File: src/rtl/gold_bag_ctrl_if.sv
// Frame/terrain inputs and drawer-facing outputs of one gold bag.
// The master drives the frame and terrain inputs; the slave (the bag controller) drives position and status.
interface gold_bag_ctrl_if;
    logic               startOfFrame;
    logic               collision;
    logic               side;
    logic               can_fall;
    logic               been_eaten;
    logic signed [10:0] topLeftX;
    logic signed [10:0] topLeftY;
    logic [1:0]         bag_state;
    logic [1:0]         image;
    logic               moving;
    logic               lethal;

    modport master (
        output startOfFrame, collision, side, can_fall, been_eaten,
        input  topLeftX, topLeftY, bag_state, image, moving, lethal
    );

    modport slave (
        input  startOfFrame, collision, side, can_fall, been_eaten,
        output topLeftX, topLeftY, bag_state, image, moving, lethal
    );
endinterface

File: src/rtl/gold_bag_ctrl.sv
// Gold-bag movement controller: push, wobble, fall, crash and eaten for one bag.
// Position is kept in fixed-point accumulators that only advance on startOfFrame.
module gold_bag_ctrl #(
    parameter int INITIAL_X         = 32,
    parameter int INITIAL_Y         = 160,
    parameter int CELL_LOG2         = 5,
    parameter int FRAC_BITS         = 6,
    parameter int X_SPEED           = 128,
    parameter int Y_SPEED           = 128,
    parameter int WOBBLE_FRAMES     = 25,
    parameter int WOBBLE_PHASE_LOG2 = 3,
    parameter int CRASH_ROWS        = 2,
    parameter int X_MIN             = 0,
    parameter int X_MAX             = 608
) (
    input  logic           clk,
    input  logic           resetN,
    gold_bag_ctrl_if.slave bag
);

    localparam int                 WCW      = $clog2(WOBBLE_FRAMES + 1);
    localparam logic [WCW-1:0]     WOB_MAX  = WCW'(WOBBLE_FRAMES);
    localparam logic signed [31:0] ACC_X0   = 32'(INITIAL_X) << FRAC_BITS;
    localparam logic signed [31:0] ACC_Y0   = 32'(INITIAL_Y) << FRAC_BITS;
    localparam logic signed [31:0] XSPD     = 32'(X_SPEED);
    localparam logic signed [31:0] YSPD     = 32'(Y_SPEED);
    localparam logic signed [10:0] X_MIN_C  = 11'(X_MIN);
    localparam logic signed [10:0] X_MAX_C  = 11'(X_MAX);
    localparam logic [3:0]         CRASH_C  = 4'(CRASH_ROWS);

    typedef enum logic [2:0] {
        IDLE,
        PUSH_START,
        PUSHING,
        WOBBLE,
        FALLING,
        CRASHED,
        EATEN
    } state_t;

    state_t             state_q, state_d;
    logic signed [31:0] acc_x_q, acc_x_d;
    logic signed [31:0] acc_y_q, acc_y_d;
    logic [WCW-1:0]     wob_q, wob_d;
    logic [3:0]         rows_q, rows_d;
    logic               latch_q, latch_d;
    logic               dir_q, dir_d;

    logic signed [31:0] x_speed, y_speed, acc_y_next;
    logic signed [10:0] pos_x, pos_y, next_y;
    logic               aligned_x, aligned_y, next_aligned_y;
    logic               push_ok, wob_active;
    logic [1:0]         wob_phase;
    logic [1:0]         bag_state, image;
    logic               moving, lethal;

    assign pos_x          = acc_x_q[FRAC_BITS+10:FRAC_BITS];
    assign pos_y          = acc_y_q[FRAC_BITS+10:FRAC_BITS];
    assign acc_y_next     = acc_y_q + y_speed;
    assign next_y         = acc_y_next[FRAC_BITS+10:FRAC_BITS];
    assign aligned_x      = (pos_x[CELL_LOG2-1:0] == '0);
    assign aligned_y      = (pos_y[CELL_LOG2-1:0] == '0);
    assign next_aligned_y = (next_y[CELL_LOG2-1:0] == '0);
    // side = 1 means the digger came from the right, so the bag moves left.
    assign push_ok        = bag.side ? (pos_x > X_MIN_C) : (pos_x < X_MAX_C);
    assign wob_active     = (wob_q < WOB_MAX);
    assign wob_phase      = 2'(wob_q >> WOBBLE_PHASE_LOG2);

    always_ff @(posedge clk or negedge resetN) begin
        if (!resetN) begin
            state_q <= IDLE;
            acc_x_q <= ACC_X0;
            acc_y_q <= ACC_Y0;
            wob_q   <= '0;
            rows_q  <= '0;
            latch_q <= 1'b0;
            dir_q   <= 1'b0;
        end else begin
            state_q <= state_d;
            acc_x_q <= acc_x_d;
            acc_y_q <= acc_y_d;
            wob_q   <= wob_d;
            rows_q  <= rows_d;
            latch_q <= latch_d;
            dir_q   <= dir_d;
        end
    end

    always_comb begin
        state_d = state_q;
        dir_d   = dir_q;
        case (state_q)
            IDLE: begin
                if (latch_q && push_ok) begin
                    state_d = PUSH_START;
                    dir_d   = bag.side;
                end else if (bag.can_fall) begin
                    state_d = WOBBLE;
                end
            end
            PUSH_START: if (!aligned_x) state_d = PUSHING;
            PUSHING: begin
                if (aligned_x) state_d = bag.can_fall ? WOBBLE : IDLE;
            end
            WOBBLE: begin
                if (wob_active) begin
                    if (latch_q && push_ok) begin
                        state_d = PUSH_START;
                        dir_d   = bag.side;
                    end
                end else if (!aligned_y) begin
                    state_d = FALLING;
                end
            end
            FALLING: begin
                if (aligned_y && !bag.can_fall) state_d = (rows_q >= CRASH_C) ? CRASHED : IDLE;
            end
            CRASHED: if (bag.been_eaten) state_d = EATEN;
            EATEN:   state_d = EATEN;
            default: state_d = IDLE;
        endcase
    end

    always_comb begin
        x_speed   = '0;
        y_speed   = '0;
        bag_state = 2'd0;
        image     = 2'd0;
        moving    = 1'b0;
        lethal    = 1'b0;
        case (state_q)
            PUSH_START: begin
                moving  = 1'b1;
                x_speed = dir_q ? -XSPD : XSPD;
            end
            PUSHING: begin
                moving = 1'b1;
                if (!aligned_x) x_speed = dir_q ? -XSPD : XSPD;
            end
            WOBBLE: begin
                if (wob_active) begin
                    case (wob_phase)
                        2'd1:    image = 2'd1;
                        2'd3:    image = 2'd2;
                        default: image = 2'd0;
                    endcase
                end else begin
                    y_speed = YSPD;
                end
            end
            FALLING: begin
                bag_state = 2'd1;
                lethal    = 1'b1;
                if (!(aligned_y && !bag.can_fall)) y_speed = YSPD;
            end
            CRASHED: begin
                bag_state = 2'd2;
                image     = 2'd3;
            end
            EATEN:   bag_state = 2'd3;
            default: ;
        endcase
    end

    // Counters outside WOBBLE clear on every frame so a fresh wobble always starts at zero.
    always_comb begin
        acc_x_d = acc_x_q;
        acc_y_d = acc_y_q;
        wob_d   = wob_q;
        rows_d  = rows_q;
        latch_d = bag.startOfFrame ? 1'b0 : (latch_q | bag.collision);
        if (bag.startOfFrame) begin
            acc_x_d = acc_x_q + x_speed;
            acc_y_d = acc_y_next;
            if (state_q == WOBBLE) begin
                if (wob_active) wob_d = wob_q + WCW'(1);
                rows_d = '0;
            end else begin
                wob_d = '0;
            end
            if (state_q == FALLING && y_speed != 0 && next_aligned_y && rows_q != 4'hF) begin
                rows_d = rows_q + 4'd1;
            end
        end
    end

    assign bag.topLeftX  = pos_x;
    assign bag.topLeftY  = pos_y;
    assign bag.bag_state = bag_state;
    assign bag.image     = image;
    assign bag.moving    = moving;
    assign bag.lethal    = lethal;

endmodule

File: src/flat_wrapper.sv
// flat-port wrapper written by rule: the top's interface ports become plain ports
module gold_bag_ctrl_flat 
#(
    parameter int INITIAL_X         = 32,
    parameter int INITIAL_Y         = 160,
    parameter int CELL_LOG2         = 5,
    parameter int FRAC_BITS         = 6,
    parameter int X_SPEED           = 128,
    parameter int Y_SPEED           = 128,
    parameter int WOBBLE_FRAMES     = 25,
    parameter int WOBBLE_PHASE_LOG2 = 3,
    parameter int CRASH_ROWS        = 2,
    parameter int X_MIN             = 0,
    parameter int X_MAX             = 608
)
  (clk, resetN, bag_startOfFrame, bag_collision, bag_side, bag_can_fall, bag_been_eaten, bag_topLeftX, bag_topLeftY, bag_bag_state, bag_image, bag_moving, bag_lethal);
  gold_bag_ctrl_if bag_i ();
  input  logic clk;
  input  logic resetN;
  input wire logic [$bits(bag_i.startOfFrame)-1:0] bag_startOfFrame;
  input wire logic [$bits(bag_i.collision)-1:0] bag_collision;
  input wire logic [$bits(bag_i.side)-1:0] bag_side;
  input wire logic [$bits(bag_i.can_fall)-1:0] bag_can_fall;
  input wire logic [$bits(bag_i.been_eaten)-1:0] bag_been_eaten;
  output wire logic [$bits(bag_i.topLeftX)-1:0] bag_topLeftX;
  output wire logic [$bits(bag_i.topLeftY)-1:0] bag_topLeftY;
  output wire logic [$bits(bag_i.bag_state)-1:0] bag_bag_state;
  output wire logic [$bits(bag_i.image)-1:0] bag_image;
  output wire logic [$bits(bag_i.moving)-1:0] bag_moving;
  output wire logic [$bits(bag_i.lethal)-1:0] bag_lethal;
  assign bag_i.startOfFrame = bag_startOfFrame;
  assign bag_i.collision = bag_collision;
  assign bag_i.side = bag_side;
  assign bag_i.can_fall = bag_can_fall;
  assign bag_i.been_eaten = bag_been_eaten;
  assign bag_topLeftX = bag_i.topLeftX;
  assign bag_topLeftY = bag_i.topLeftY;
  assign bag_bag_state = bag_i.bag_state;
  assign bag_image = bag_i.image;
  assign bag_moving = bag_i.moving;
  assign bag_lethal = bag_i.lethal;
  gold_bag_ctrl #(.INITIAL_X(INITIAL_X), .INITIAL_Y(INITIAL_Y), .CELL_LOG2(CELL_LOG2), .FRAC_BITS(FRAC_BITS), .X_SPEED(X_SPEED), .Y_SPEED(Y_SPEED), .WOBBLE_FRAMES(WOBBLE_FRAMES), .WOBBLE_PHASE_LOG2(WOBBLE_PHASE_LOG2), .CRASH_ROWS(CRASH_ROWS), .X_MIN(X_MIN), .X_MAX(X_MAX)) u_core (.clk(clk), .resetN(resetN), .bag(bag_i));
endmodule
File: config.mk
export PLATFORM = ihp-sg13g2
export DESIGN_NAME = gold_bag_ctrl_flat
export DESIGN_NICKNAME = d
export VERILOG_FILES = /design/src/rtl/gold_bag_ctrl_if.sv /design/src/rtl/gold_bag_ctrl.sv /design/src/flat_wrapper.sv
export SDC_FILE = /design/constraint.sdc
export NUM_CORES = 1
export LEC_CHECK = 0
export ABC_AREA = 1
export CELL_PAD_IN_SITES_DETAIL_PLACEMENT = 0
export CELL_PAD_IN_SITES_GLOBAL_PLACEMENT = 1
export CORE_MARGIN = 24
export CORE_UTILIZATION = 35
export DETAILED_ROUTE_END_ITERATION = 12
export DONT_BUFFER_PORTS = 1
export PLACE_DENSITY_LB_ADDON = 0.3
export RECOVER_POWER = 50
export SETUP_SLACK_MARGIN = 0.2
export SYNTH_ARGS = -nofsm -noshare
export SYNTH_HDL_FRONTEND = slang
export SYNTH_SLANG_ARGS = --single-unit
File: constraint.sdc
create_clock -name clk -period 1.7 [get_ports clk]
set_clock_uncertainty 0.1 [all_clocks]
set_input_delay 0.085 -clock clk [delete_from_list [all_inputs] [get_ports clk]]
set_output_delay 0.085 -clock clk [all_outputs]
set_load 0.02 [all_outputs]
Word level (Yosys, flattened, before mapping)
Index checks and enable logic that the tools add are counted.

word-level totals
  word-level logic and storage cells = 84
  input port bits = 7
  register bits = 78
  output and inout port bits = 28

cells by class
  reductions and logical operators = 18
  eq/ne operators = 17
  order comparisons = 4
  add/subtract/negate cells = 4
  bitwise gates (word level) = 1
  mux-type cells = 33

operators with widths
  kind                    number
  $pmux W32 S2            2
  $add A32 B32 Y32        2
  $mux W32                2
  $reduce_bool A32 Y1     1
  $mux W3                 10
  $pmux W3 S7             1
  $mux W8                 2
  $logic_not A5 Y1        3
  $gt A11 B1 Y1 const B   1
  $lt A11 B11 Y1 const B  1
  $mux W5                 2
  $eq A3 B3 Y1 const B    3
  $mux W4                 2
  $pmux W2 S2             2
  $reduce_and A7 Y1       1
  $eq A3 B2 Y1 const B    2
  $mux W1                 6
  $ne A2 B1 Y1 const B    3
  $ne A3 B3 Y1 const B    2
  $pmux W2 S3             1
  $reduce_and A2 Y1       3
  $add A5 B1 Y5 const B   1
  $logic_and A1 B1 Y1     5
  $lt A5 B5 Y1 const B    1
  other kinds (15)        18

Logic depth before layout (Yosys ltp)
Gate-level depths: netlist of run 1.

  depth in word-level cells = 10
  gate-level depth with buffers = 17
  mapped depth without buffers = 17

Worst setup path before layout of run 1
Ideal clock, no wire load.

  kind = register to register
  start point = register u_core.state_q[2]
  end point = register u_core.acc_y_q[16]
  period minus slack after synthesis = 1674 ps
  path slack = 26 ps
  setup time = 124 ps
  cell stages (with the launch flop) = 14
  required time = 1476 ps
  data arrival time = 1449 ps
  buffers on the path = 0
  path through = dfrbpq_1 > inv_4 > nor3_2 > o21ai_1 > nand2_2 > nand3_1 > nand2b_2 > nor2_2 > nand3_1 > nor2b_2 > nand2_2 > nor2b_2 > nand2_2 > xnor2_1

between the ends
  longest elaborated chain between the ends = 3
  elaborated cells on any way between the ends = 4
  those cells by class = add/sub: 1; eq/ne: 2; mux: 1

RTL lines
  item                                          line                  RTL
  start, declared                               gold_bag_ctrl.sv:41   state_t state_q, state_d;
  start signal, assigned                        gold_bag_ctrl.sv:79   state_q <= state_d;
  $eq A3 B3 Y1 or $eq A3 B2 Y1 (tied branches)  gold_bag_ctrl.sv:131  case (state_q)
  $pmux W32 S2 (*)                              gold_bag_ctrl.sv:131
  $add A32 B32 Y32 (*)                          gold_bag_ctrl.sv:59   assign acc_y_next = acc_y_q + y_speed;
  end signal, assigned                          gold_bag_ctrl.sv:81   acc_y_q <= acc_y_d;
  end, declared                                 gold_bag_ctrl.sv:43   logic signed [31:0] acc_y_q, acc_y_d;

Every way passes the cells marked *; elsewhere a longest branch is shown, timed or not.
A chain may end at the register's enable or synchronous reset.

Worst setup path after layout of run 1
  start point = register u_core.acc_y_q[10]
  end point = register u_core.acc_y_q[9]

between the ends
  longest elaborated chain between the ends = 5

RTL lines
  item                 line                  RTL
  $logic_not A5 Y1     gold_bag_ctrl.sv:62   assign aligned_y = (pos_y[CELL_LOG2-1:0] == '0);
  $logic_and A1 B1 Y1  gold_bag_ctrl.sv:154  if (!(aligned_y && !bag.can_fall)) y_speed = YSPD;
  $mux W8              gold_bag_ctrl.sv:154
  $pmux W32 S2         gold_bag_ctrl.sv:131
  $add A32 B32 Y32     gold_bag_ctrl.sv:59

No other way between the ends.

==> results.md, run 1 <==
* Status: finished, violations left
* Failing checks: negative hold slack
* Hold WC Path Type: input port to flop
* Inserted Clock Buffers at 9
* Yosys reg bits at 34
* Die Ht at roughly 150 um
* Mux contribution to synthesized area at 0%
* GRT Overall Usage at under 10%
* Hold path start: bag_startOfFrame
* Tap cell count at 0
* Final critical-path share of the clock period at 97.3%
* Crit path DAT at 1.66 ns
* Core Area at 10,100 um2
* Vias in the first global route at ~2,000
* CP Launch Type: flop
* Total of max-cap violations at 0
* Main combinational cell family by area after synthesis: simple AND/OR/NAND/NOR gates
* Compound-Gate Fraction of Synth Area at 10.4%
* Crit path cell chain: inv_2 -> nand4_1 -> o21ai_1 -> nand2_2 -> nand3_1 -> buf_2 -> xnor2_1 -> buf_1 -> buf_1 -> buf_1 -> buf_1 -> buf_1 -> buf_1 -> buf_1 -> a21oi_2
* VDD IR-drop max at 12.9 mV
* Vias/cell at 5.35
* Area delta synth->final at 25.8%
* Reg clk slew, reported paths at about 0.050 ns
* Antenna violations before repair at 0
* 1st-pass router iterations at 4
* Worst path buffer plus inverter count at 9
* Gr ovfl total at 0
* Syn. warnings at 1
* Predominant post-synthesis flop cell: dfrbpq_1
* Minimum clock period at 1.65 ns
* RSZ-0062 raised after global routing: yes
* DIE AREA at between 20,000 and 25,000 um2
* Routability congestion estimate at 0.467
* Lkg Pwr at 358 nW
* CTS H-tree depth at 3
* WP data required at approximately 1.7 ns
* DR DRC count at 0
* CTS max path bufs at 2
* Worst hold stages at 1
* Syn Std Cell Area at 3730 um2
* Die W at around 150 um
* Post-place instance area at 3940 um2
* DP Wirelength at 5340 um
* Worst hold slack at -0.168 ns
* Root Driver: buf_4
* First-pass GRT wire length at between 10,000 and 15,000 um
* Endpoint of the worst hold path: u_core.acc_x_q[12]
* Initial core utilization at 36.8%
* Crit path top cell by count: buf_1
* Max-fanout violation count at 0
* Pwr Total at around 3.7 mW
* Worst Reg-to-Reg Cells at 15
* Crit path max-delay cell type: dfrbpq_1
* R2R Path Start: u_core.acc_y_q[10]
* Slew Limit Fails at 0
* F_max at about 0.6 GHz
* Crit Path Category: flop to flop
* Final Hold Fails at 16
* Clock latency on the worst-skew pair at 0.23 ns
* Row cnt at 26
* Sink Count at 34
* PwrDens at roughly 780 nW/um2
* DRT antenna net count at 0
* Reg2Reg Setup Slack at 0.05 ns
* CTS tree: built
* Avg Inst Size Synth at between 10 and 15 um2
* Top Ports at 35
* Synthesized-area fraction occupied by and/or/nand/nor cells at 28.9%
* Nets at 367
* Post-synthesis xor/xnor area fraction at under 10%
* Hold-fix buffers, CTS at 7
* Setup crit end kind: flop
* RR Endpoint: u_core.acc_y_q[9]
* Average wire per standard cell at 22.2 um
* # setup viols final at 0
* Share of cells above drive strength 1 at between 10% and 20%
* Design area at 4700 um2
* Fin Setup TNS at 0 ns
* Ant diodes at 0
* Fill count at 641
* Seq/Total Area, Yosys at 44.6%
* IO buf count at 0
* Largest net degree at the start of global routing at 35
* Slowest stage delay, CP at approximately 0.19 ns
* Slew headroom at 89.2%
* CP max FO at 2
* Crit path max-delay family: buffers and inverters
* Synth cell types at 27
* Initial detailed-routing violation count at ~140
* Via count at between 1,500 and 2,000
* Cell count after synthesis at 265
* Routed WL at between 8000 and 9000 um
* Worst Max-Slew Pin Slew at 0.270 ns
-- area by class of cell --
cell class	instances	area [um2]	area share, %
Clock buffer	10	138	2.94
Clock inverter	6	32.7	0.696
Inverter	33	205	4.37
Multi-Input combinational cell	191	1910	40.6
Sequential cell	34	1670	35.6
Tie cell	2	14.5	0.309
Timing Repair Buffer	89	726	15.5
-- metal layers --
layer   vias to the layer above  routed length [um]  track usage, %  share of wire, %
Metal3                       18                3450            7.47                43
Metal1                     1069                   -               -                 -
Metal4                        0                 117               0               1.4
Metal5                        -                   0               0                 0
Metal2                      866                4540            12.0                56
-- kinds of logic after synthesis --
family,count (synthesis)
other,1
XOR/XNOR,24
AND/OR/NAND/NOR,125
flip-flops,34
buffers and inverters,39
AO/OA/AOI/OAI,42
-- what timing repair did --
action                                 4_1_cts  5_1_grt
endpoints found under the hold margin       56       16
gates cloned                                 0        0
setup buffers                               32       16
resized for setup                           15       20
setup endpoints to repair                   13       22
pin swaps                                   19       25
-- synthesized netlist by cell type (all sizes together) (6+ instances only) --
cell type / number / area [um2]
nand3: 14 / 127
nand2b: 7 / 68.9
buf: 6 / 50.8
nor3: 10 / 112
nor2: 36 / 276
nand2: 43 / 337
a21oi: 22 / 200
inv: 33 / 194
o21ai: 19 / 172
xnor2: 21 / 305
dfrbpq: 34 / 1670
nor2b: 6 / 61.7
-- cell usage in the layout (no fill, tap or decap) --
cell / netlist / routed
nand2b_2: 1 / 1
a21oi_2: 0 / 5
nor2_1: 32 / 29
dlygate4sd3_1: 0 / 5
nand4_1: 4 / 4
and2_1: 1 / 1
xnor2_1: 21 / 21
buf_1: 5 / 74
a221oi_1: 1 / 1
nor2b_2: 2 / 4
a21oi_1: 22 / 17
buf_4: 1 / 9
o21ai_1: 19 / 19
dfrbpq_1: 34 / 30
xor2_1: 3 / 3
nor2b_1: 4 / 2
tielo: 1 / 2
nand3_1: 14 / 14
nand2b_1: 6 / 6
inv_2: 2 / 5
nor3_2: 3 / 3
nor3_1: 7 / 7
or2_1: 2 / 2
nand3b_1: 2 / 2
buf_2: 0 / 10
inv_4: 2 / 3
nand2_2: 7 / 20
nand2_1: 36 / 23
dfrbpq_2: 0 / 4
inv_1: 29 / 31
nor2_2: 4 / 7
buf_8: 0 / 1
-- report_power, final --
part	total (mW)	internal, mW	switching [mW]
combinational	1.67	0.711	0.964
clock	0.420	0.211	0.208
sequential	1.58	1.44	0.133
total	3.67	2.37	1.31
-- state kept, by name (all words and copies together), names as in the netlist --
signal,count
u_core.latch_q,1
u_core.state_q,3
u_core.rows_q,4
u_core.dir_q,1
u_core.acc_y_q,10
u_core.wob_q,5
u_core.acc_x_q,10
-- per-stage QoR --
step	setup WS (ns)	utilization, %	instances
after floorplan	0.0305	-	266
after detailed placement	0.0106	38.8	290
after CTS	0.0491	44.5	345
after global placement	0.0310	38.8	290
final	0.0460	46.3	365
after global routing	-0.0830	46.3	365
-- worst max path at each step --
stage               slack [ns]  cells past startpoint                  to               start
finish                    0.05                     15   u_core.acc_y_q[9]  u_core.acc_y_q[10]
global route             -0.08                     13    u_core.rows_q[2]  u_core.acc_y_q[10]
CTS                       0.05                     13    u_core.rows_q[2]   u_core.acc_y_q[7]
detailed placement        0.01                     13    u_core.rows_q[2]  u_core.acc_y_q[10]
global placement          0.03                     13    u_core.rows_q[2]  u_core.acc_y_q[10]
floorplan                 0.03                     13  u_core.acc_y_q[16]   u_core.state_q[2]
Power figures use the tool's default switching activity.
==> run 2, diff against run 1 <==
--- a/config.mk
+++ b/config.mk
@@ -9,7 +9,7 @@
 export CELL_PAD_IN_SITES_DETAIL_PLACEMENT = 0
 export CELL_PAD_IN_SITES_GLOBAL_PLACEMENT = 1
 export CORE_MARGIN = 24
-export CORE_UTILIZATION = 35
+export CORE_UTILIZATION = 32
 export DETAILED_ROUTE_END_ITERATION = 12
 export DONT_BUFFER_PORTS = 1
 export PLACE_DENSITY_LB_ADDON = 0.3
==> results.md, run 2 (same netlist as run 1, synthesis figures left out) <==
* Status: finished, violations left
* Failing checks: negative hold slack, negative setup slack
* Most common cell after layout, fill and taps aside: buf_1
* DP Wirelength at 5520 um
* Worst hold slack at -0.174 ns
* Inserted Clock Buffers at 9
* Gr ovfl total at 0
* Core Area at between 10,000 and 15,000 um2
* Die Ht at 156 um
* Tap cell count at 0
* Hold-fix buffers, CTS at 7
* Fill count at 710
* Total of max-cap violations at 0
* R2R Path Start: u_core.state_q[2]
* CTS max path bufs at 2
* Worst setup path endpoint: u_core.acc_x_q[8]
* CTS H-tree depth at 3
* PwrDens at 780 nW/um2
* Final critical-path share of the clock period at 101%
* Clock latency on the worst-skew pair at around 0.23 ns
* Row cnt at 27
* Root Driver: buf_4
* Crit path DAT at 1.73 ns
* Routability congestion estimate at 0.487
* Regs by FF count: u_core.acc_x_q (10), u_core.acc_y_q (10), u_core.wob_q (5)
* Reg clk slew, reported paths at 0.05 ns
* Vias in the first global route at 2,048
* Minimum clock period at 1.72 ns
* Reg2Reg Setup Slack at -0.02 ns
* # setup viols final at 1
* Fin util at 44.2%
* Slew headroom at 89.1%
* Worst Max-Slew Pin Slew at 0.273 ns
* Share of cells above drive strength 1 at 19.1%
* Post-route insts no fill at 382
* Top Ports at 35
* Slew Limit Fails at 0
* Worst Reg-to-Reg Cells at 18
* Initial core utilization at 34.0%
* Sink Count at 34
* Hold WC Path Type: input port to flop
* VDD IR-drop max at 8.14 mV
* RSZ-0062 raised after global routing: yes
* Area delta synth->final at 29.8%
* DRT antenna net count at 0
* Cells after DPL at between 200 and 300
* Average wire per standard cell at 21.9 um
* Max-fanout violation count at 0
* Most frequent cells in the layout: buf_1 (91), inv_1 (31), dfrbpq_1 (29)
* Setup crit end kind: flop
* Final worst slack at -0.0243 ns
* Nets at 384
* Ant diodes at 0
* Antenna violations before repair at 0
* CP Launch Type: flop
* 1st-pass router iterations at 4
* RR Endpoint: u_core.acc_x_q[8]
* CP Launch Point: u_core.state_q[2]
* First-pass GRT wire length at 12,800 um
* F_max at 0.580 GHz
* Routed WL at 8380 um
* IO buf count at 0
* CTS tree: built
* Initial detailed-routing violation count at 120
* DR DRC count at 0
* Crit Path Category: flop to flop
* Via count at between 2,000 and 2,500
* WP data required at 1.71 ns
* DIE AREA at roughly 24,000 um2
* Die W at roughly 160 um
* Lkg Pwr at between 400 and 500 nW
* Final Hold Fails at 16
* Vias/cell at 5.31
* GRT Overall Usage at under 10%
* Largest net degree at the start of global routing at 35
* CP max FO at 5
[run 2: changes by cell type in the layout (fill, tap and decap cells not counted), moves of 2 or more]
cell	before	now
buf_1	74	91
nand2_1	23	26
nand2_2	20	17
buf_2	10	8
nor2_1	29	27
nor2_2	7	9
nor3_1	7	5
nor3_2	3	5
[run 2: final cells by class]
class                      count  area, um2  share of cell area (%)
clock buffer                  10        138                    2.85
inverter                      33        205                    4.23
timing repair buffer         106        869                    17.9
clock inverter                 6       32.7                   0.674
sequential                    34       1670                    34.6
multi-input combinational    191       1910                    39.5
tie                            2       14.5                   0.300
[run 2: worst max-delay path, stage by stage (launching register included)]
cell and delay, ns:
dfrbpq_2 0.21, buf_2 0.09, nor3_2 0.08, nand2_1 0.07, nand2_2 0.05, nand2_2 0.11
nor2_2 0.10, buf_1 0.09, buf_1 0.07, buf_1 0.06, buf_1 0.07, buf_1 0.07
buf_1 0.07, buf_1 0.06, buf_1 0.06, buf_1 0.06, nor2b_1 0.04, xnor2_1 0.09
a21oi_1 0.06
[run 2: how the worst min path moves through the flow]
stage | start | depth (start not counted) | slack [ns] | end
floorplan | resetN | 0 | 0.08 | u_core.acc_x_q[11]
global placement | bag_startOfFrame | 1 | 0.07 | u_core.latch_q
detailed placement | bag_startOfFrame | 1 | 0.09 | u_core.acc_y_q[9]
CTS | bag_startOfFrame | 1 | -0.17 | u_core.acc_y_q[9]
global route | bag_startOfFrame | 1 | -0.20 | u_core.acc_y_q[9]
finish | bag_startOfFrame | 1 | -0.17 | u_core.acc_y_q[9]
[run 2: per-stage QoR]
stage | total power, mW | hold WS [ns] | setup slack [ns] | setup TNS, ns | area (um2)
6_report | 3.78 | -0.174 | -0.0243 | -0.0243 | 4850
5_1_grt | 4.07 | -0.195 | -0.106 | -0.938 | 4850
4_1_cts | 3.64 | -0.170 | 0.0546 | 0 | 4620
3_5_place_dp | 2.97 | 0.0865 | 0.00971 | 0 | 3960
3_3_place_gp | 2.96 | 0.0708 | -0.00258 | -0.00258 | 3960
2_1_floorplan | 2.59 | 0.0820 | 0.0305 | 0 | 3770
[run 2: metal layers]
layer,wire [um],vias to the layer above,track usage [%]
Metal3,3680,24,7.56
Metal5,0,-,0
Metal1,-,1103,-
Metal2,4570,902,12.2
Metal4,132,0,0
[run 2: where the power goes]
| part | switching, mW | internal, mW | total (mW) |
|---|---|---|---|
| registers | 0.135 | 1.45 | 1.58 |
| logic | 0.996 | 0.775 | 1.77 |
| clock network | 0.215 | 0.211 | 0.427 |
[run 2: timing repair]
action / in CTS / in global routing
endpoints found under the hold margin: 55 / 16
setup endpoints to repair: 14 / 25
resized for setup: 17 / 23
setup buffers: 44 / 20
pin swaps: 22 / 21
==> run 3, diff against run 2 <==
--- a/config.mk
+++ b/config.mk
@@ -6,8 +6,6 @@
 export NUM_CORES = 1
 export LEC_CHECK = 0
 export ABC_AREA = 1
-export CELL_PAD_IN_SITES_DETAIL_PLACEMENT = 0
-export CELL_PAD_IN_SITES_GLOBAL_PLACEMENT = 1
 export CORE_MARGIN = 24
 export CORE_UTILIZATION = 32
 export DETAILED_ROUTE_END_ITERATION = 12
==> constraint.sdc (replaced) <==
create_clock -name clk -period 2.2 [get_ports clk]
set_clock_uncertainty 0.1 [all_clocks]
set_input_delay 0.11 -clock clk [delete_from_list [all_inputs] [get_ports clk]]
set_output_delay 0.11 -clock clk [all_outputs]
set_load 0.02 [all_outputs]
==> results.md, run 3 (same netlist as run 1, synthesis figures left out) <==
* Worst Reg-to-Reg Cells at 16
* Vias/cell at about 5.9
* Most common cell after layout, fill and taps aside: nand2_1
* R2R Path Start: u_core.acc_x_q[10]
* Largest net degree at the start of global routing at 35
* Crit Path Category: flop to flop
* Endpoint of the worst hold path: u_core.rows_q[0]
* Sink Count at 34
* Core Area at roughly 11,000 um2
* Clock latency on the worst-skew pair at around 0.22 ns
* Metal2 usage in global routing at 10.1%
* Metal4 routed wirelength at approximately 150 um
* Reg2Reg Setup Slack at 0.36 ns
* Worst Max-Slew Pin Slew at slightly below 0.3 ns
* Post-route insts no fill at 296
* Via count at 1,751
* CP Launch Type: flop
* Tap cell count at 0
* Cells after DPL at about 260
* Row cnt at 27
* # setup viols final at 0
* WP data required at 2.21 ns
* Final worst slack at around 0.36 ns
* Fin Setup TNS at 0 ns
* CTS tree: built
* Routed WL at approximately 7200 um
* Inserted Clock Buffers at 9
* Reg clk slew, reported paths at 0.04 ns
* Setup crit end kind: flop
* CTS H-tree depth at 3
* Routability congestion estimate at 0.485
* Hold WC Path Type: input port to flop
* DR DRC count at 0
* DP Wirelength at 5190 um
* Average wire per standard cell at 24.5 um
* CTS max path bufs at 2
* First-pass GRT wire length at 11,000 um
* Die W at 156 um
* Final critical-path share of the clock period at 83.8%
* Hold path start: bag_startOfFrame
* DRT antenna net count at 0
* Top Ports at 35
* Fill count at 735
* Slew headroom at 88.5%
* Busiest grt layer: Metal2
* Root Driver: buf_4
* CP max FO at 6
* Detail Route Metal3 WL at 3320 um
* Worst hold stages at 3
* Minimum clock period at 1.84 ns
* Lkg Pwr at roughly 440 nW
* Gr ovfl total at 0
* F_max at 0.542 GHz
* Crit path max-delay cell type: dfrbpq_1
* DIE AREA at 24,300 um2
* GR Util Metal3 at around 6.7%
* Antenna violations before repair at 0
* RSZ-0062 raised after global routing: yes
* Slew Limit Fails at 0
* Multi-input gate area at approximately 1800 um2
* Share of cells above drive strength 1 at roughly a tenth
* Max-fanout violation count at 0
* Most frequent cells in the layout: nand2_1 (36), inv_1 (35), nor2_1 (33), dfrbpq_1 (33), a21oi_1 (22)
* Nets at 299
* Crit path DAT at 1.85 ns
* Register area at 1670 um2
* GRT Overall Usage at between 4 and 5%
* Ant diodes at 0
* Metal4 Use GR at 0%
* VDD IR-drop max at a little under 5 mV
* Final Hold Fails at 0
* DP Worst Slack at ~0.38 ns
* Total of max-cap violations at 0
* Crit path max-delay family: simple AND/OR/NAND/NOR gates
* Worst path buffer plus inverter count at 1
* Crit path top cell by count: nand2_1
* Slowest stage delay, CP at 0.27 ns
* DRT Metal2 WL at ~3700 um
* Die Ht at 156 um
* RR Endpoint: u_core.acc_x_q[15]
* IO buf count at 0
* Area delta synth->final at 8.51%
* Initial detailed-routing violation count at 78
* Crit path cell chain: nor2_1 -> nand2_2 -> nand2_1 -> nand2_2 -> nand2_2 -> inv_1 -> nand2_1 -> nand2_1 -> nor2_2 -> nand2_1 -> o21ai_1 -> nand4_1 -> o21ai_1 -> xnor2_1 -> nand2_1 -> nand2_1
* Vias in the first global route at 1,777
* PwrDens at 613 nW/um2
* Initial core utilization at 34.0%
* Status: finished, final reports clean
* 1st-pass router iterations at 4
* Regs by FF count: u_core.acc_x_q (10), u_core.acc_y_q (10), u_core.wob_q (5)
==> run 3: cell count changes in the layout (fill, tap and decap cells not counted), moves of 3 or more <==
cell and change:
a21oi_1 +4, dfrbpq_1 +4, nand2_2 -10, nand2_1 +10
nor2_2 -6, a21oi_2 -4, dfrbpq_2 -4, buf_1 -76
inv_1 +4, inv_2 -3, nor2_1 +6, buf_2 -7
==> run 3: area by class of cell <==
| type | count | share of cell area, % |
|---|---|---|
| Tie cell | 2 | 0.358 |
| Clock inverter | 6 | 0.806 |
| Sequential cell | 34 | 41.2 |
| Timing Repair Buffer | 21 | 4.93 |
| Clock buffer | 9 | 3.23 |
| Multi-Input combinational cell | 191 | 44.7 |
| Inverter | 33 | 4.79 |
==> run 3: worst reg2reg max path, stage by stage, from the launching register on <==
cell      delay, ns
dfrbpq_1       0.27
nor2_1         0.18
nand2_2        0.10
nand2_1        0.06
nand2_2        0.07
nand2_2        0.06
inv_1          0.11
nand2_1        0.07
nand2_1        0.09
nor2_2         0.08
nand2_1        0.07
o21ai_1        0.08
nand4_1        0.12
o21ai_1        0.07
xnor2_1        0.11
nand2_1        0.06
nand2_1        0.03
==> run 3: metrics by stage <==
stage                     utilization, %  hold slack [ns]  cell area (um2)  power [mW]
after global placement              33.8           0.0992             3710        2.16
after CTS                           36.0           0.0107             3960        2.50
final                               36.9           0.0304             4050        2.48
after floorplan                        -            0.107             3740        1.98
after detailed placement            33.8            0.113             3710        2.16
after global routing                36.9           0.0330             4050        2.68
==> run 3: where the power goes <==
group / switching (mW) / total [mW] / internal (mW)
Sequential: 0.225 / 1.34 / 1.11
Clock: 0.155 / 0.313 / 0.158
Combinational: 0.497 / 0.832 / 0.335
==> run 3: timing repair <==
action / 4_1_cts / 5_1_grt
hold buffers: 5 / 0
setup buffers: 0 / 2
hold endpoints to repair: 54 / 0
resized for setup: 0 / 2
setup endpoints to repair: 0 / 4
==> run 3: layer usage <==
layer,share of wire [%],vias to the layer above
Metal1,-,933
Metal2,52,784
Metal3,46,29
Metal4,2.0,5
Metal5,0.52,-
==> run 3: how the worst max path moves through the flow <==
stage | start | endpoint | slack (ns) | cells past startpoint
final | u_core.acc_x_q[10] | u_core.acc_x_q[15] | 0.36 | 16
after global routing | u_core.acc_x_q[10] | u_core.acc_x_q[16] | 0.12 | 17
after CTS | u_core.acc_x_q[10] | u_core.acc_x_q[15] | 0.32 | 16
after detailed placement | u_core.acc_x_q[10] | u_core.acc_x_q[15] | 0.38 | 16
after global placement | u_core.acc_y_q[9] | u_core.rows_q[2] | 0.38 | 12
after floorplan | u_core.state_q[2] | u_core.acc_y_q[16] | 0.53 | 13
